**config.mk**
```make
export PLATFORM = ihp-sg13g2
export DESIGN_NAME = zigbee_top
export DESIGN_NICKNAME = d
export VERILOG_FILES = /design/src/rtl/zigbee_pkg.sv /design/src/rtl/zigbee_top_fifo.sv /design/src/rtl/zigbee_top.sv
export SDC_FILE = /design/constraint.sdc
export NUM_CORES = 1
export LEC_CHECK = 0
export BUFFER_PORTS_ARGS = -buffer_cell sg13g2_buf_2
export CORE_MARGIN = 20
export CORE_UTILIZATION = 67
export CTS_CLUSTER_SIZE = 4
export DETAILED_ROUTE_END_ITERATION = 8
export PLACE_DENSITY_LB_ADDON = 0.25
export SYNTH_ARGS = -nofsm -noshare
export SYNTH_HDL_FRONTEND = slang
export SYNTH_SLANG_ARGS = --single-unit
```
**constraint.sdc**
```tcl
create_clock -name inClock -period 6.4 [get_ports inClock]
set_clock_uncertainty 0.2 [all_clocks]
set_input_delay 0.32 -clock inClock [delete_from_list [all_inputs] [get_ports inClock]]
set_output_delay 0.32 -clock inClock [all_outputs]
set_load 0.01 [all_outputs]
```
**src/rtl/zigbee_pkg.sv**
```systemverilog
// Shared definitions for the zigbee_top datapath.
// Holds the DEMUX target encodings, the QPSK symbol constants, the CORDIC
// arctangent table (1/256-turn units), the phase width and the serializer FSM.
package zigbee_pkg;

   // DEMUX1 targets
   localparam logic [2:0] SEL1_DEC_EOC   = 3'b000;
   localparam logic [2:0] SEL1_COD_DATA  = 3'b001;
   localparam logic [2:0] SEL1_IN_RE     = 3'b010;

   // DEMUX2 targets
   localparam logic [2:0] SEL2_IN_WE     = 3'b000;
   localparam logic [2:0] SEL2_COD_EMPTY = 3'b001;
   localparam logic [2:0] SEL2_COR_EN    = 3'b010;

   // QPSK amplitudes: bit 1 -> +7, bit 0 -> -7
   localparam logic [3:0] QPSK_POS = 4'b0111;
   localparam logic [3:0] QPSK_NEG = 4'b1001;

   localparam int PHASE_W = 4;
   localparam int COR_W   = 8;

   typedef enum logic [1:0] {
      SER_IDLE,
      SER_LOAD,
      SER_SHIFT
   } ser_state_e;

   // atan(2^-i) in 1/256 turn; entries past 3 allow CORDIC_ITER up to 8
   function automatic logic [COR_W-1:0] atan_lut(input logic [3:0] i);
      case (i)
         4'd0:    atan_lut = 8'd32;
         4'd1:    atan_lut = 8'd19;
         4'd2:    atan_lut = 8'd10;
         4'd3:    atan_lut = 8'd5;
         4'd4:    atan_lut = 8'd3;
         4'd5:    atan_lut = 8'd1;
         4'd6:    atan_lut = 8'd1;
         default: atan_lut = 8'd0;
      endcase
   endfunction

endpackage

```
**src/rtl/zigbee_top_fifo.sv**
```systemverilog
// sync_fifo: single-clock FIFO with a registered read port.
// Ports: clk, rst (sync active-high), we/din write side, re read side,
//        dout (updates only on an accepted read), full, empty.
// DEPTH must be a power of two >= 2 so the pointers wrap naturally.
module sync_fifo #(
   parameter int DEPTH = 8,
   parameter int W     = 4
) (
   input  logic         clk,
   input  logic         rst,
   input  logic         we,
   input  logic [W-1:0] din,
   input  logic         re,
   output logic [W-1:0] dout,
   output logic         full,
   output logic         empty
);
   localparam int AW = $clog2(DEPTH);

   logic [W-1:0]  mem_q [DEPTH];
   logic [W-1:0]  mem_d [DEPTH];
   logic [AW-1:0] wptr_q, wptr_d, rptr_q, rptr_d;
   logic [AW:0]   cnt_q, cnt_d;
   logic [W-1:0]  dout_q, dout_d;
   logic          do_wr, do_rd;

   assign full  = (cnt_q == (AW+1)'(DEPTH));
   assign empty = (cnt_q == '0);
   assign dout  = dout_q;

   always_comb begin
      // a write into a full FIFO is dropped even if a read frees a slot
      do_wr  = we & ~full;
      do_rd  = re & ~empty;
      mem_d  = mem_q;
      wptr_d = wptr_q;
      rptr_d = rptr_q;
      dout_d = dout_q;
      cnt_d  = cnt_q;
      if (do_wr) begin
         mem_d[wptr_q] = din;
         wptr_d        = wptr_q + AW'(1);
      end
      if (do_rd) begin
         dout_d = mem_q[rptr_q];
         rptr_d = rptr_q + AW'(1);
      end
      case ({do_wr, do_rd})
         2'b10:   cnt_d = cnt_q + (AW+1)'(1);
         2'b01:   cnt_d = cnt_q - (AW+1)'(1);
         default: cnt_d = cnt_q;
      endcase
   end

   always_ff @(posedge clk) begin
      if (rst) begin
         for (int i = 0; i < DEPTH; i++) mem_q[i] <= '0;
         wptr_q <= '0;
         rptr_q <= '0;
         cnt_q  <= '0;
         dout_q <= '0;
      end else begin
         mem_q  <= mem_d;
         wptr_q <= wptr_d;
         rptr_q <= rptr_d;
         cnt_q  <= cnt_d;
         dout_q <= dout_d;
      end
   end

endmodule

```
**src/rtl/zigbee_top.sv**
```systemverilog
// zigbee_top: inFIFO -> serializer -> QPSK coder -> decoder -> outFIFO, with a
// CORDIC phase estimator hanging off the coder I/Q. DEMUX overrides let any
// stage be driven directly; MUX outputs expose internal state.
// Ports: inClock/inReset (sync active-high); in_inFIFO_inData write nibble;
//        in_outFIFO_inReadEnable outFIFO pop; in_DEMUX_* override values and
//        target selects; in_MUX_inSEL3 chained/standalone; in_MUX_inSEL* pick
//        what appears on out_MUX_outMUX9/10 (4-bit) and outMUX15/16 (1-bit).
module zigbee_top
   import zigbee_pkg::*;
#(
   parameter int FIFO_DEPTH  = 8,
   parameter int CORDIC_ITER = 4
) (
   input  logic       inClock,
   input  logic       inReset,
   input  logic [3:0] in_inFIFO_inData,
   input  logic       in_outFIFO_inReadEnable,
   input  logic       in_DEMUX_inDEMUX1,
   input  logic       in_DEMUX_inDEMUX2,
   input  logic [3:0] in_DEMUX_inDEMUX17,
   input  logic [3:0] in_DEMUX_inDEMUX18,
   input  logic [2:0] in_DEMUX_inSEL1,
   input  logic [2:0] in_DEMUX_inSEL2,
   input  logic       in_MUX_inSEL3,
   input  logic       in_DEMUX_inSEL17,
   input  logic [1:0] in_MUX_inSEL9,
   input  logic [1:0] in_MUX_inSEL6,
   input  logic [2:0] in_MUX_inSEL15,
   input  logic       in_MUX_inSEL11,
   input  logic       in_MUX_inSEL12,
   output logic [3:0] out_MUX_outMUX9,
   output logic [3:0] out_MUX_outMUX10,
   output logic       out_MUX_outMUX15,
   output logic       out_MUX_outMUX16
);

   // ---------------- override routing ----------------
   logic standalone;
   logic ovr_dec_eoc, ovr_cod_data, ovr_in_re;
   logic ovr_in_we, ovr_cod_empty, ovr_cor_en;
   logic sel_cod_empty;

   assign standalone    = in_MUX_inSEL3;
   assign ovr_dec_eoc   = (in_DEMUX_inSEL1 == SEL1_DEC_EOC)  & in_DEMUX_inDEMUX1;
   assign ovr_cod_data  = (in_DEMUX_inSEL1 == SEL1_COD_DATA) & in_DEMUX_inDEMUX1;
   assign ovr_in_re     = (in_DEMUX_inSEL1 == SEL1_IN_RE)    & in_DEMUX_inDEMUX1;
   assign ovr_in_we     = (in_DEMUX_inSEL2 == SEL2_IN_WE)    & in_DEMUX_inDEMUX2;
   assign sel_cod_empty = (in_DEMUX_inSEL2 == SEL2_COD_EMPTY);
   assign ovr_cod_empty = sel_cod_empty & in_DEMUX_inDEMUX2;
   assign ovr_cor_en    = (in_DEMUX_inSEL2 == SEL2_COR_EN)   & in_DEMUX_inDEMUX2;

   // ---------------- state ----------------
   ser_state_e ser_state_q, ser_state_d;
   logic [3:0] ser_sh_q, ser_sh_d;
   logic [1:0] ser_cnt_q, ser_cnt_d;
   logic       ser_pop, ser_bit, ser_empty;

   logic       cod_cnt_q, cod_cnt_d, cod_first_q, cod_first_d, cod_eoc_q, cod_eoc_d;
   logic [3:0] cod_i_q, cod_i_d, cod_q_q, cod_q_d;

   logic       dec_cnt_q, dec_cnt_d, dec_vld_q, dec_vld_d;
   logic [1:0] dec_hi_q, dec_hi_d, dec_sym;
   logic [3:0] dec_nib_q, dec_nib_d;

   logic                    cor_busy_q, cor_busy_d, cor_vld_q, cor_vld_d;
   logic [3:0]              cor_step_q, cor_step_d;
   logic signed [COR_W-1:0] cor_x_q, cor_x_d, cor_y_q, cor_y_d, cor_xi, cor_yi;
   logic [COR_W-1:0]        cor_z_q, cor_z_d, cor_zr;
   logic [PHASE_W-1:0]      cor_ph_q, cor_ph_d;

   // ---------------- effective stage inputs ----------------
   // In chained mode a selected override can only assert its target, so an
   // idle override leaves the chain intact; standalone mode cuts the chain.
   logic       in_we, in_re, cod_data, cod_empty, dec_eoc, cor_en;
   logic [3:0] dec_i, dec_q, cor_i, cor_q;

   always_comb begin
      in_we = ovr_in_we;
      if (standalone) begin
         in_re     = ovr_in_re;
         cod_data  = ovr_cod_data;
         cod_empty = sel_cod_empty ? in_DEMUX_inDEMUX2 : 1'b1;
         dec_eoc   = ovr_dec_eoc;
         cor_en    = ovr_cor_en;
         dec_i     = in_DEMUX_inSEL17 ? 4'd0 : in_DEMUX_inDEMUX17;
         dec_q     = in_DEMUX_inSEL17 ? 4'd0 : in_DEMUX_inDEMUX18;
         cor_i     = in_DEMUX_inSEL17 ? in_DEMUX_inDEMUX17 : 4'd0;
         cor_q     = in_DEMUX_inSEL17 ? in_DEMUX_inDEMUX18 : 4'd0;
      end else begin
         in_re     = ser_pop | ovr_in_re;
         cod_data  = ser_bit | ovr_cod_data;
         cod_empty = ser_empty | ovr_cod_empty;
         dec_eoc   = cod_eoc_q | ovr_dec_eoc;
         cor_en    = cod_eoc_q | ovr_cor_en;
         dec_i     = cod_i_q;
         dec_q     = cod_q_q;
         cor_i     = cod_i_q;
         cor_q     = cod_q_q;
      end
   end

   // ---------------- FIFOs ----------------
   logic       in_full, in_empty, out_full, out_empty;
   logic [3:0] in_dout, out_dout;

   sync_fifo #(.DEPTH(FIFO_DEPTH), .W(4)) u_in_fifo (
      .clk(inClock), .rst(inReset), .we(in_we), .din(in_inFIFO_inData),
      .re(in_re), .dout(in_dout), .full(in_full), .empty(in_empty)
   );

   sync_fifo #(.DEPTH(FIFO_DEPTH), .W(4)) u_out_fifo (
      .clk(inClock), .rst(inReset), .we(dec_vld_q), .din(dec_nib_q),
      .re(in_outFIFO_inReadEnable), .dout(out_dout), .full(out_full), .empty(out_empty)
   );

   // ---------------- serializer ----------------
   // Pop, wait one cycle for the registered FIFO output, then shift MSB-first.
   always_comb begin
      ser_state_d = ser_state_q;
      ser_sh_d    = ser_sh_q;
      ser_cnt_d   = ser_cnt_q;
      ser_pop     = 1'b0;
      ser_bit     = 1'b0;
      ser_empty   = 1'b1;
      case (ser_state_q)
         SER_IDLE: begin
            if (!standalone && !in_empty) begin
               ser_pop     = 1'b1;
               ser_state_d = SER_LOAD;
            end
         end
         SER_LOAD: begin
            ser_sh_d    = in_dout;
            ser_cnt_d   = 2'd0;
            ser_state_d = SER_SHIFT;
         end
         SER_SHIFT: begin
            ser_empty = 1'b0;
            ser_bit   = ser_sh_q[3];
            ser_sh_d  = {ser_sh_q[2:0], 1'b0};
            ser_cnt_d = ser_cnt_q + 2'd1;
            if (ser_cnt_q == 2'd3) ser_state_d = SER_IDLE;
         end
         default: ser_state_d = SER_IDLE;
      endcase
   end

   // ---------------- coder ----------------
   always_comb begin
      cod_cnt_d   = cod_cnt_q;
      cod_first_d = cod_first_q;
      cod_i_d     = cod_i_q;
      cod_q_d     = cod_q_q;
      cod_eoc_d   = 1'b0;
      if (!cod_empty) begin
         if (!cod_cnt_q) begin
            cod_first_d = cod_data;
            cod_cnt_d   = 1'b1;
         end else begin
            cod_i_d   = cod_first_q ? QPSK_POS : QPSK_NEG;
            cod_q_d   = cod_data    ? QPSK_POS : QPSK_NEG;
            cod_eoc_d = 1'b1;
            cod_cnt_d = 1'b0;
         end
      end
   end

   // ---------------- decoder ----------------
   always_comb begin
      dec_sym   = {~dec_i[3], ~dec_q[3]};
      dec_cnt_d = dec_cnt_q;
      dec_hi_d  = dec_hi_q;
      dec_nib_d = dec_nib_q;
      dec_vld_d = 1'b0;
      if (dec_eoc) begin
         if (!dec_cnt_q) begin
            dec_hi_d  = dec_sym;
            dec_cnt_d = 1'b1;
         end else begin
            dec_nib_d = {dec_hi_q, dec_sym};
            dec_vld_d = 1'b1;
            dec_cnt_d = 1'b0;
         end
      end
   end

   // ---------------- CORDIC ----------------
   // Capture (with pre-rotation into the right half-plane), CORDIC_ITER
   // micro-rotations, then one cycle to round z to the 22.5 degree grid.
   always_comb begin
      cor_busy_d = cor_busy_q;
      cor_step_d = cor_step_q;
      cor_x_d    = cor_x_q;
      cor_y_d    = cor_y_q;
      cor_z_d    = cor_z_q;
      cor_ph_d   = cor_ph_q;
      cor_vld_d  = 1'b0;
      cor_xi     = {{(COR_W-4){cor_i[3]}}, cor_i};
      cor_yi     = {{(COR_W-4){cor_q[3]}}, cor_q};
      cor_zr     = cor_z_q + 8'd8;
      if (!cor_busy_q) begin
         if (cor_en) begin
            cor_busy_d = 1'b1;
            cor_step_d = 4'd0;
            if (cor_xi < 0) begin
               cor_x_d = -cor_xi;
               cor_y_d = -cor_yi;
               cor_z_d = 8'd128;
            end else begin
               cor_x_d = cor_xi;
               cor_y_d = cor_yi;
               cor_z_d = 8'd0;
            end
         end
      end else if (int'(cor_step_q) < CORDIC_ITER) begin
         if (cor_y_q >= 0) begin
            cor_x_d = cor_x_q + (cor_y_q >>> cor_step_q);
            cor_y_d = cor_y_q - (cor_x_q >>> cor_step_q);
            cor_z_d = cor_z_q + atan_lut(cor_step_q);
         end else begin
            cor_x_d = cor_x_q - (cor_y_q >>> cor_step_q);
            cor_y_d = cor_y_q + (cor_x_q >>> cor_step_q);
            cor_z_d = cor_z_q - atan_lut(cor_step_q);
         end
         cor_step_d = cor_step_q + 4'd1;
      end else begin
         cor_ph_d   = cor_zr[COR_W-1 -: PHASE_W];
         cor_vld_d  = 1'b1;
         cor_busy_d = 1'b0;
      end
   end

   always_ff @(posedge inClock) begin
      if (inReset) begin
         ser_state_q <= SER_IDLE;
         ser_sh_q    <= '0;
         ser_cnt_q   <= '0;
         cod_cnt_q   <= 1'b0;
         cod_first_q <= 1'b0;
         cod_eoc_q   <= 1'b0;
         cod_i_q     <= '0;
         cod_q_q     <= '0;
         dec_cnt_q   <= 1'b0;
         dec_vld_q   <= 1'b0;
         dec_hi_q    <= '0;
         dec_nib_q   <= '0;
         cor_busy_q  <= 1'b0;
         cor_vld_q   <= 1'b0;
         cor_step_q  <= '0;
         cor_x_q     <= '0;
         cor_y_q     <= '0;
         cor_z_q     <= '0;
         cor_ph_q    <= '0;
      end else begin
         ser_state_q <= ser_state_d;
         ser_sh_q    <= ser_sh_d;
         ser_cnt_q   <= ser_cnt_d;
         cod_cnt_q   <= cod_cnt_d;
         cod_first_q <= cod_first_d;
         cod_eoc_q   <= cod_eoc_d;
         cod_i_q     <= cod_i_d;
         cod_q_q     <= cod_q_d;
         dec_cnt_q   <= dec_cnt_d;
         dec_vld_q   <= dec_vld_d;
         dec_hi_q    <= dec_hi_d;
         dec_nib_q   <= dec_nib_d;
         cor_busy_q  <= cor_busy_d;
         cor_vld_q   <= cor_vld_d;
         cor_step_q  <= cor_step_d;
         cor_x_q     <= cor_x_d;
         cor_y_q     <= cor_y_d;
         cor_z_q     <= cor_z_d;
         cor_ph_q    <= cor_ph_d;
      end
   end

   // ---------------- observation muxes ----------------
   always_comb begin
      case (in_MUX_inSEL9)
         2'b00:   out_MUX_outMUX9 = in_dout;
         2'b01:   out_MUX_outMUX9 = cod_i_q;
         2'b10:   out_MUX_outMUX9 = dec_nib_q;
         default: out_MUX_outMUX9 = 4'd0;
      endcase
      case (in_MUX_inSEL6)
         2'b00:   out_MUX_outMUX10 = out_dout;
         2'b01:   out_MUX_outMUX10 = cod_q_q;
         2'b10:   out_MUX_outMUX10 = cor_ph_q;
         default: out_MUX_outMUX10 = 4'd0;
      endcase
      case (in_MUX_inSEL15)
         3'd0:    out_MUX_outMUX15 = in_empty;
         3'd1:    out_MUX_outMUX15 = cod_eoc_q;
         3'd2:    out_MUX_outMUX15 = cor_vld_q;
         3'd3:    out_MUX_outMUX15 = dec_vld_q;
         default: out_MUX_outMUX15 = 1'b0;
      endcase
      // coder busy = first bit of a pair captured, second still pending
      case ({in_MUX_inSEL12, in_MUX_inSEL11})
         2'b00:   out_MUX_outMUX16 = in_full;
         2'b01:   out_MUX_outMUX16 = out_empty;
         2'b10:   out_MUX_outMUX16 = out_full;
         default: out_MUX_outMUX16 = cod_cnt_q;
      endcase
   end

endmodule

```
# [Word-level counts from Yosys, hierarchy flattened]
# Cells that the tools add are included.
[totals] out_inout_bits=10 ff_bits=153
[op_classes] magnitude_cmp=9 eq_ne=31 shifts=2 muxes=76 reduce_logical=30 n_addsub=19 bitwise_logic=31
[op_table] cell="$mux W8" count=21
[op_table] cell="$mux W4" count=19
[op_table] cell="$bwmux W32" count=2
[op_table] cell="$pmux W6 S6" count=1
[op_table] cell="$add A8 B8 Y8" count=3
[op_table] cell="$bmux W4 S3" count=2
[op_table] cell="$demux W4 S3" count=2
[op_table] cell="$pmux W4 S2" count=3
[op_table] cell="$pmux W4 S3" count=2
[op_table] cell="$sub A8 B8 Y8" count=3
[op_table] cell="$mux W1" count=18
[op_table] cell="$ge A4 B4 Y1 const B" count=4
[op_table] cell="$neg A4 Y8" count=2
[op_table] cell="$not A3 Y4" count=4
[op_table] cell="$sshr A8 B4 Y8" count=2
[op_table] cell="$eq A2 B2 Y1 const B" count=7
[op_table] cell="$reduce_and A2 Y1" count=7
[op_table] cell="$add A3 B1 Y3 const B" count=4
[op_table] cell="$add A4 B1 Y4 const B" count=3
[op_table] cell="$eq A2 B1 Y1 const B" count=6
[op_table] cell="$eq A3 B2 Y1 const B" count=4
[op_table] cell="$eq A4 B3 Y1 const B" count=3
[op_table] cell="$logic_not A4 Y1" count=3
[op_table] cell="$lt A4 B1 Y1 const B" count=3
[op_table] cell="25 further kinds" count=70

# [Logic depth before layout (Yosys ltp)]
# Gate-level depths: netlist (run 1).
[depth] ltp_word=10 depth_mapped=15 mapped_depth_nobuf=11

# [Cells and area by module]
# A second synthesis (run 1) with hierarchy kept.
[hier_totals] cells_unflattened=1340 hier_area_um2=20286.4
[by_module_without_submodules] module="zigbee_top" cells_per_inst=809 area_each_um2=10808.0 instances=1 seq_area_each_um2=2841.4
[by_module_without_submodules] module="sync_fifo at u_out_fifo" cells_per_inst=266 area_each_um2=4880.7 instances=1 seq_area_each_um2=2253.5
[by_module_without_submodules] module="sync_fifo at u_in_fifo" cells_per_inst=265 area_each_um2=4597.7 instances=1 seq_area_each_um2=2253.5

# [Worst setup path after synthesis (run 1)]
# OpenSTA, ideal clock, no wires.
[synth_path] path_kind="register to register" from="register cor_step_q[0]" to="register cor_y_q[6]" synth_period_minus_slack_ns=2.353 arrival_ns=2.015 setup_ns=0.138 setup_slack_ns=4.047 path_stages_with_launch=14 required_time_ns=6.062 path_buffers=2 cell_sequence="dfrbpq_1 buf_16 buf_16 mux4_1 mux2_2 nor4_2 nand4_1 a21oi_2 nor2_1 a221oi_1 nor2_2 a21oi_1 mux2_1 a221oi_1"
[synth_between] elab_chain_len=5 word_cells_on_any_way=9 classes_between="add/sub (2); order compare (1); eq/ne (1); shift (1); mux (3); reduce/logical (1)"
[synth_lines] item="start: declaration" line_no="zigbee_top.sv:66" rtl="logic [3:0] cor_step_q, cor_step_d;"
[synth_lines] item="start signal: assignment" line_no="zigbee_top.sv:269" rtl="cor_step_q <= cor_step_d;"
[synth_lines] item="$sshr A8 B4 Y8" line_no="zigbee_top.sv:218, zigbee_top.sv:222"
[synth_lines] item="$add A8 B8 Y8 or $sub A8 B8 Y8 (tied branches)" line_no="zigbee_top.sv:222, zigbee_top.sv:218"
[synth_lines] item="$mux W8" line_no="zigbee_top.sv:216" rtl="if (cor_y_q >= 0) begin"
[synth_lines] item="$mux W8" line_no="zigbee_top.sv:215" rtl="end else if (int'(cor_step_q) < CORDIC_ITER) begin"
[synth_lines] item="$mux W8" line_no="zigbee_top.sv:201" rtl="if (!cor_busy_q) begin"
[synth_lines] item="end signal: assignment" line_no="zigbee_top.sv:271" rtl="cor_y_q <= cor_y_d;"
[synth_lines] item="end: declaration" line_no="zigbee_top.sv:67" rtl="logic signed [COR_W-1:0] cor_x_q, cor_x_d, cor_y_q, cor_y_d, cor_xi, cor_yi;"
# Parallel ways exist; a longest one is shown, timed or not. The select of a mux whose other input is x is not followed.
# A chain may end at the register's enable or synchronous reset.

# [Final worst setup path (run 1)]
[layout_path] from="register cor_step_q[0]" to="register cor_x_q[7]"
[layout_between] elab_chain_len=5 word_cells_on_any_way=9 classes_between="add/sub (2); order compare (1); eq/ne (1); shift (1); mux (3); reduce/logical (1)"
[layout_lines] item="$sshr A8 B4 Y8" line_no="zigbee_top.sv:217, zigbee_top.sv:221"
[layout_lines] item="$sub A8 B8 Y8 or $add A8 B8 Y8 (tied branches)" line_no="zigbee_top.sv:221, zigbee_top.sv:217"
[layout_lines] item="$mux W8" line_no="zigbee_top.sv:216"
[layout_lines] item="$mux W8" line_no="zigbee_top.sv:215"
[layout_lines] item="$mux W8" line_no="zigbee_top.sv:201"
[layout_lines] item="end signal: assignment" line_no="zigbee_top.sv:270" rtl="cor_x_q <= cor_x_d;"
[layout_lines] item="end: declaration" line_no="zigbee_top.sv:67"
# Parallel ways exist; a longest one is shown, timed or not. The select of a mux whose other input is x is not followed.

==> results.yml, run 1 <==
setup_path:
  cpMostUsedCell: "buf_1"
  r2r_slack_ps: 3140
  worstPathRequired_ps: 6450
  cp-start-kind: "flop"
  crit_arrival_ps: 3310
  endpoint_kind: "flop"
  crit_end: "cor_x_q[7]"
  worstSetupPathType: "reg2reg"
  critical_path.cell_chain: "buf_1 -> buf_1 -> buf_1 -> mux4_1 -> a221oi_1 -> nand4_1 -> a221oi_1 -> a22oi_1 -> or2_1 -> o21ai_1 -> a22oi_1 -> mux2_1 -> or3_1"
  critPathLaunch: "cor_step_q[0]"
  crit_path_max_fanout: 8
  r2r-end: "cor_x_q[7]"
  slowest_stage: "a221oi_1"
  slowest_delay_ps: 360
  rr_startpoint: "cor_step_q[0]"
  r2r_cells: 13
synth:
  syn_area_per_cell_sq_um: 15.4
  synth_cell_types: 39
  ys_ff_latch: 150
  synth_area_leaders: "dfrbpq_1, mux2_1, mux4_1"
  ys_warn_count: 1
  yosys-top-cells-count: "dfrbpq_1, nor2_1, buf_1"
  synth_top_area_cell: "dfrbpq_1"
  syn_area_sq_mm: 0.0186
  syn_inst: 1211
  synth_top_area_share_pct: 39.5
  yosysMostFrequentCell: "dfrbpq_1"
  synth_flop_cell: "dfrbpq_1"
  ys_seq_area_share_pct: 39.5
sta:
  relSlewSlack_pct: 80.2
  rsz0062_at_grt: "false"
  slew_viol_final: 0
  setup_ws_ps: 3140
  fmax_mhz: 307
  period_needed_ps: 3260
  drv_fanout: 1
  finalSetupTns_ps: 0
  hold_viol_final: 0
  whs_ps: 88.7
  setup-violations-final: 0
  tightest_slew_ps: 498
  timing.final.crit_share_pct: 50.9
routing:
  via_count: 9074
  dr.pass1.iters: 5
  drt_iter0_markers: 606
  routed_wl_microns: 36100
  antenna_left: 0
  via_per_inst: 6.33
  drc: 0
  wl_per_cell_microns: 25.2
finish:
  drive_gt1_share_pct: 7.19
  n_antenna_cell: 0
  multi_input_area_sq_mm: 0.00995
  layout.nets: 1459
  register_area_sq_mm: 0.00735
  nFillCells: 1096
  instances_no_fill: 1433
  syn_to_final_growth_pct: 14.3
global_routing:
  overflow: 0
  grt_max_degree: 17
  grt_pass1_wl_microns: 57300
  antenna_found_initial: 0
  grt_use_total_pct: 11.4
  grt_pass1_vias: 8728
floorplanning:
  std_cell_rows: 43
  die_width_microns: 207
  die_h_microns: 207
  io_pins: 44
  initial_core_util_pct: 68.9
  core-area_sq_mm: 0.0270
  dieArea_sq_mm: 0.0427
  nWellTaps: 0
pwr:
  p_leak_nw: 494
  max-vdd-ir-drop_mv: 3.46
  p_per_area_mw_per_mm2: 134
cts:
  cts_tree: "done"
  clockRootBuffer: "buf_8"
  post_cts_resized: 0
  clk_pin_slew_worst_paths_ps: 30
  insertion_delay_ps: 370
  cts_buffer_depth: 3
  cts_buffers: 49
  clock-sinks: 150
  htree_levels: 5
placement:
  gp_congestion: 0.485
  dp_cells: 1369
  place_hpwl_microns: 25900
  port_buffers: 43
  dp_slack_ps: 3180
flow_run:
  cap_violations: 0
worst_hold_path:
  hold_path_depth: 5
  worstHoldPathType: "in2reg"
status:
  status: "finished, violations left"
  violations: "max-fanout violations"
## critical path, delay by kind of cell (launching register included)
kind,cells,cell delay [ps]
and+or+nand+nor,3,430
AOI/OAI and AO/OA,5,1150
DFF,1,240
buffers and inverters,3,680
muxes,2,430
## layout make-up
class,count,area share (%)
Clock buffer,49,7.07
Clock inverter,10,0.256
Inverter,37,0.947
Multi-Input combinational cell,899,46.8
Sequential cell,150,34.6
Tie cell,150,5.12
Timing Repair Buffer,138,5.29
## logic make-up after synthesis
family | count (synthesis) | share of synthesized area, %
flops | 150 | 39.5
compound gates | 222 | 11.7
other cells | 1 | 0.0390
xor+xnor | 56 | 4.37
simple gates | 517 | 24.4
mux | 104 | 12.9
buf+inv | 161 | 6.98
## registers in the layout (all words and copies together) (netlist names), 8 cells and up
name	cells
cor_x_q	8
cor_y_q	8
cor_z_q	8
u_in_fifo.mem_q	32
u_out_fifo.mem_q	32
## how the worst min path moves through the flow
stage | from | to | slack, ps
after CTS | in_DEMUX_inDEMUX18[2] | cor_y_q[2] | 70
final | in_DEMUX_inDEMUX18[2] | cor_y_q[2] | 90
after global routing | in_DEMUX_inDEMUX18[2] | cor_y_q[2] | 90
after detailed placement | dec_hi_q[1] | dec_hi_q[1] | 100
after floorplan | dec_hi_q[1] | dec_hi_q[1] | 80
after global placement | u_out_fifo.dout[0] | u_out_fifo.dout[0] | 90
## routing by layer
metal   up-vias  routed length [microns]  global-route usage, %
Metal5        -                       35                 0.0330
Metal1     4567                        -                      -
Metal2     4164                    18800                   30.0
Metal4        2                     2040                  0.326
Metal3      341                    15200                   16.9
## layout by cell type, fill, tap and decap left out, drive strengths merged, types with 35 or more instances in the layout
cell type  count
buf          182
dfrbpq       150
tiehi        150
nor2         127
a21oi         98
nand2         97
o21ai         79
mux2          78
and2          67
inv           47
nor2b         45
xnor2         40
nand3         36
nand2b        35
## what timing repair did
| action | CTS | global route |
|---|---|---|
| hold buffers | 5 | 0 |
| setup buffers | 0 | 0 |
| hold endpoints to repair | 7 | 0 |
## where the power goes
| part | total [mW] | switching, mW | internal, mW |
|---|---|---|---|
| sequential | 1.38 | 0.0439 | 1.34 |
| combinational | 0.385 | 0.201 | 0.183 |
| clock | 1.08 | 0.339 | 0.745 |
| total | 2.85 | 0.583 | 2.27 |
## metrics by stage
step	cell area, sq um	utilization, %	power (mW)
4_1_cts	21300	78.8	2.85
5_1_grt	21300	78.8	2.94
2_1_floorplan	19700	-	1.68
6_report	21300	78.8	2.85
3_5_place_dp	19600	72.7	1.76
3_3_place_gp	19600	72.7	1.75
(Power assumes the default switching activity.)
==> run 2: changes to the inputs <==
- CORE_UTILIZATION: 67 -> 57
- clock period: 6.4 -> 2.8 ns (I/O delays scaled with it)
==> results.yml, run 2 (synthesis gave the netlist of run 1 again) <==
status:
  status: "finished, violations left"
  violations: "max-fanout violations"
sta:
  timing.final.crit_share_pct: 94.5
  drv_fanout: 1
  fmax_mhz: 378
  hold_viol_final: 0
  whs_ps: 10.7
  rsz0062_at_grt: "false"
  tightest_slew_ps: 453
  slew_viol_final: 0
  setup-violations-final: 0
  relSlewSlack_pct: 81.9
  finalSetupTns_ps: 0
  period_needed_ps: 2650
floorplanning:
  nWellTaps: 0
  dieArea_sq_mm: 0.0487
  die_width_microns: 221
  initial_core_util_pct: 58.0
  core-area_sq_mm: 0.0321
  die_h_microns: 221
  std_cell_rows: 47
  io_pins: 44
routing:
  drt_iter0_markers: 533
  routed_wl_microns: 35300
  drc: 0
  via_per_inst: 6.08
  antenna_left: 0
  dr.pass1.iters: 4
  via_count: 8907
  wl_per_cell_microns: 24.1
cts:
  htree_levels: 5
  cts_buffers: 49
  clk_pin_slew_worst_paths_ps: 30
  insertion_delay_ps: 380
  clock-sinks: 150
  cts_buffer_depth: 3
  cts_tree: "done"
  clockRootBuffer: "buf_8"
placement:
  gp_congestion: 0.497
  port_buffers: 43
  dpl_cell_area_sq_mm: 0.0197
  place_hpwl_microns: 26500
global_routing:
  antenna_found_initial: 0
  grt_max_degree: 17
  grt_use_total_pct: 9.74
  grt_pass1_vias: 8926
  grt_pass1_wl_microns: 56500
  overflow: 0
worst_hold_path:
  hold_path_depth: 5
  worstHoldPathType: "in2reg"
  holdPathEnd: "cor_step_q[3]"
  hold_start: "in_DEMUX_inSEL2[1]"
setup_path:
  crit_arrival_ps: 2670
  endpoint_kind: "flop"
  r2r_cells: 14
  r2r_slack_ps: 150
  rr_startpoint: "cor_step_q[0]"
  crit_path_max_fanout: 8
  cp-start-kind: "flop"
  r2r-end: "cor_x_q[6]"
  worstSetupPathType: "reg2reg"
  worstPathRequired_ps: 2830
flow_run:
  cap_violations: 0
finish:
  reg_top3: "u_in_fifo.mem_q: 32 flops, u_out_fifo.mem_q: 32 flops"
  drive_gt1_share_pct: 7.58
  layout.nets: 1490
  layout_common_cells: "tiehi, dfrbpq_1, nor2_1"
  final_area_sq_mm: 0.0217
  final_common_cell: "tiehi"
  n_antenna_cell: 0
  syn_to_final_growth_pct: 16.5
pwr:
  p_per_area_mw_per_mm2: 300
  p_leak_nw: 779
  max-vdd-ir-drop_mv: 4.90
==> run 2: cell count changes in the layout (fill, tap and decap cells not counted) <==
| cell | before | now |
|---|---|---|
| dfrbpq_2 | 0 | 1 |
| a21oi_1 | 97 | 96 |
| buf_1 | 90 | 101 |
| buf_2 | 43 | 47 |
| dfrbpq_1 | 150 | 149 |
| nor4_1 | 8 | 7 |
| nor4_2 | 2 | 3 |
| buf_8 | 33 | 34 |
| a21oi_2 | 1 | 2 |
| dlygate4sd3_1 | 5 | 20 |
==> run 2: worst max-delay path: stages, from the launching register on <==
cell      delay [ps]
dfrbpq_2         270
buf_8            130
buf_2            140
mux2_1           200
and3_2           110
nor3_2           180
nand4_1          140
a221oi_1         250
buf_1            140
nor2_1            30
or2_1            110
o21ai_1          200
nand2_1          130
mux2_1           160
nand4_1          110
==> run 2: worst max path at each step <==
stage	cells after the start	start	to	slack, ps
final	14	cor_step_q[0]	cor_x_q[6]	150
after detailed placement	12	cor_step_q[0]	cor_x_q[6]	60
after global routing	12	cor_step_q[0]	cor_y_q[6]	3
after CTS	12	cor_step_q[0]	cor_x_q[6]	50
after global placement	13	cor_step_q[0]	cor_x_q[7]	160
after floorplan	13	cor_step_q[0]	cor_y_q[6]	450
==> run 2: where the power goes <==
part | internal, mW | switching (mW)
logic | 0.435 | 0.439
registers | 3.06 | 0.0988
clock network | 1.70 | 0.764
total | 5.20 | 1.30
==> run 2: what timing repair did <==
action                     in CTS  in global routing
hold buffers                   20                  0
setup buffers                   0                  7
resized for setup               0                  3
hold endpoints to repair       59                  0
setup endpoints to repair       0                  7
==> run 2: area by class of cell <==
type                    count  area, sq um
fillers                  1536        10400
multi-input cells         899         9960
flip-flops and latches    150         7350
repair buffers            169         1510
clock buffers              49         1500
tie cells                 150         1090
inverters                  37          201
clock inverters            10         54.4
==> run 2: per-layer routing <==
metal	routed length, microns	share of wire (%)	vias to the layer above	global-route usage (%)
Metal3	15700	45	240	15.4
Metal4	1380	3.9	0	0.492
Metal5	0	0	-	0
Metal1	-	-	4634	-
Metal2	18200	52	4033	24.1
==> run 2: per-stage QoR <==
stage                     utilization, %  worst slack, ps  total power, mW  std cells
after floorplan                        -              447             3.85       1360
after global placement              61.5              156             4.00       1378
after detailed placement            61.5             58.7             4.02       1378
after CTS                           67.4             48.3             6.52       1457
after global routing                67.6             2.52             6.73       1464
final                               67.6              153             6.51       1464
==> run 3: changes to the inputs <==
- CORE_MARGIN: 20 -> 22
==> results.yml, run 3 (synthesis gave the netlist of run 1 again) <==
status:
  status: "finished, violations left"
  violations: "max-fanout violations"
floorplanning:
  die_h_microns: 225
  nWellTaps: 0
  die_width_microns: 225
  initial_core_util_pct: 58.0
  core-area_sq_mm: 0.0321
  dieArea_sq_mm: 0.0505
  std_cell_rows: 47
  io_pins: 44
placement:
  gp_congestion: 0.545
  place_hpwl_microns: 26500
  port_buffers: 43
  dp_slack_ps: 68.0
pwr:
  p_per_area_mw_per_mm2: 302
  p_leak_nw: 775
  power_mw: 6.53
  max-vdd-ir-drop_mv: 7.50
sta:
  tightest_slew_ps: 478
  slew_viol_final: 0
  timing.final.crit_share_pct: 93.7
  setup_ws_ps: 176
  fmax_mhz: 381
  finalSetupTns_ps: 0
  drv_fanout: 1
  rsz0062_at_grt: "false"
  hold_viol_final: 0
  setup-violations-final: 0
  period_needed_ps: 2620
  relSlewSlack_pct: 81.0
cts:
  cts_buffers: 49
  htree_levels: 5
  clk_pin_slew_worst_paths_ps: 30
  cts_buffer_depth: 3
  clock-sinks: 150
  cts_tree: "done"
  clockRootBuffer: "buf_8"
  insertion_delay_ps: 370
routing:
  wl_per_cell_microns: 24.2
  drc: 0
  dr.pass1.iters: 5
  via_per_inst: 6.11
  routed_wl_microns: 35300
  antenna_left: 0
  via_count: 8933
  drt_iter0_markers: 546
global_routing:
  grt_use_total_pct: 9.28
  grt_max_degree: 17
  grt_pass1_wl_microns: 56600
  overflow: 0
  grt_pass1_vias: 8946
  antenna_found_initial: 0
finish:
  syn_to_final_growth_pct: 16.3
  n_antenna_cell: 0
  layout.nets: 1487
  layout_common_cells: "tiehi, dfrbpq_1, nor2_1"
  final_common_cell: "tiehi"
  reg_top3: "u_in_fifo.mem_q: 32 flops, u_out_fifo.mem_q: 32 flops"
  drive_gt1_share_pct: 7.73
setup_path:
  slowest_delay_ps: 290
  worstSetupPathType: "reg2reg"
  crit_arrival_ps: 2680
  slowest_stage: "dfrbpq_1"
  worst-path-buf-inv: 3
  critical_path.cell_chain: "buf_2 -> buf_1 -> nand3_1 -> a21o_1 -> and4_1 -> and3_1 -> o21ai_1 -> nand3_1 -> a22oi_1 -> o21ai_1 -> buf_2 -> a22oi_1 -> mux2_1 -> or3_1"
  crit_family: "simple AND/OR/NAND/NOR gates"
  worstPathRequired_ps: 2850
  endpoint_kind: "flop"
  crit_path_max_fanout: 8
  cp-start-kind: "flop"
flow_run:
  cap_violations: 0
worst_hold_path:
  worstHoldPathType: "in2reg"
## run 3: changes by cell type in the layout (fill, tap and decap cells not counted), sizes merged
cell / before / now
buf: 198 / 196
dlygate4sd3: 20 / 19
## run 3: final timing paths
kind	startpoint	endpoint	slack, ps	cells after the start
worst min register to register	u_in_fifo.mem_q[28]	u_in_fifo.mem_q[28]	100	2
worst min-delay path	in_DEMUX_inDEMUX18[1]	cor_y_q[1]	6	6
worst max-delay path	cor_step_q[1]	cor_x_q[7]	180	14
worst max register to register	cor_step_q[1]	cor_x_q[7]	180	14
## run 3: layout make-up
class                           instances  area (sq um)
Inverter                               37           201
Clock buffer                           49          1500
Multi-Input combinational cell        899          9950
Fill cell                            1562         10400
Clock inverter                         10          54.4
Tie cell                              150          1090
Timing Repair Buffer                  166          1480
Sequential cell                       150          7350
## run 3: metrics by stage
| step | instance area [sq um] | hold WS, ps | util (%) | std cells |
|---|---|---|---|---|
| 2_1_floorplan | 19700 | 77.5 | - | 1360 |
| 3_3_place_gp | 19700 | 87.0 | 61.4 | 1374 |
| 3_5_place_dp | 19700 | 93.1 | 61.4 | 1374 |
| 4_1_cts | 21600 | 1.42 | 67.2 | 1452 |
| 5_1_grt | 21600 | 18.7 | 67.5 | 1461 |
| 6_report | 21600 | 6.43 | 67.5 | 1461 |
## run 3: what timing repair did
action,in CTS,in global routing
endpoints found under the hold margin,59,0
setup endpoints to repair,0,5
setup buffers,0,9
hold buffers,19,0
resized for setup,0,5
## run 3: power by group
part | switching, mW | internal, mW | total (mW)
clock | 0.772 | 1.70 | 2.48
combinational | 0.456 | 0.435 | 0.891
sequential | 0.0944 | 3.06 | 3.16
total | 1.32 | 5.20 | 6.53
## run 3: metal layers
| metal | vias to the layer above | wire length [microns] | track usage, % |
|---|---|---|---|
| Metal5 | - | 6 | 0 |
| Metal4 | 4 | 1850 | 0.217 |
| Metal3 | 278 | 15800 | 15.0 |
| Metal2 | 4030 | 17700 | 22.7 |
| Metal1 | 4621 | - | - |
## run 3: worst reg2reg max path, stage by stage, from the launching register on
cell and delay (ps):
dfrbpq_1 290, buf_2 180, buf_1 140, nand3_1 180, a21o_1 170, and4_1 150, and3_1 190, o21ai_1 170
nand3_1 120, a22oi_1 120, o21ai_1 80, buf_2 100, a22oi_1 100, mux2_1 180, or3_1 140
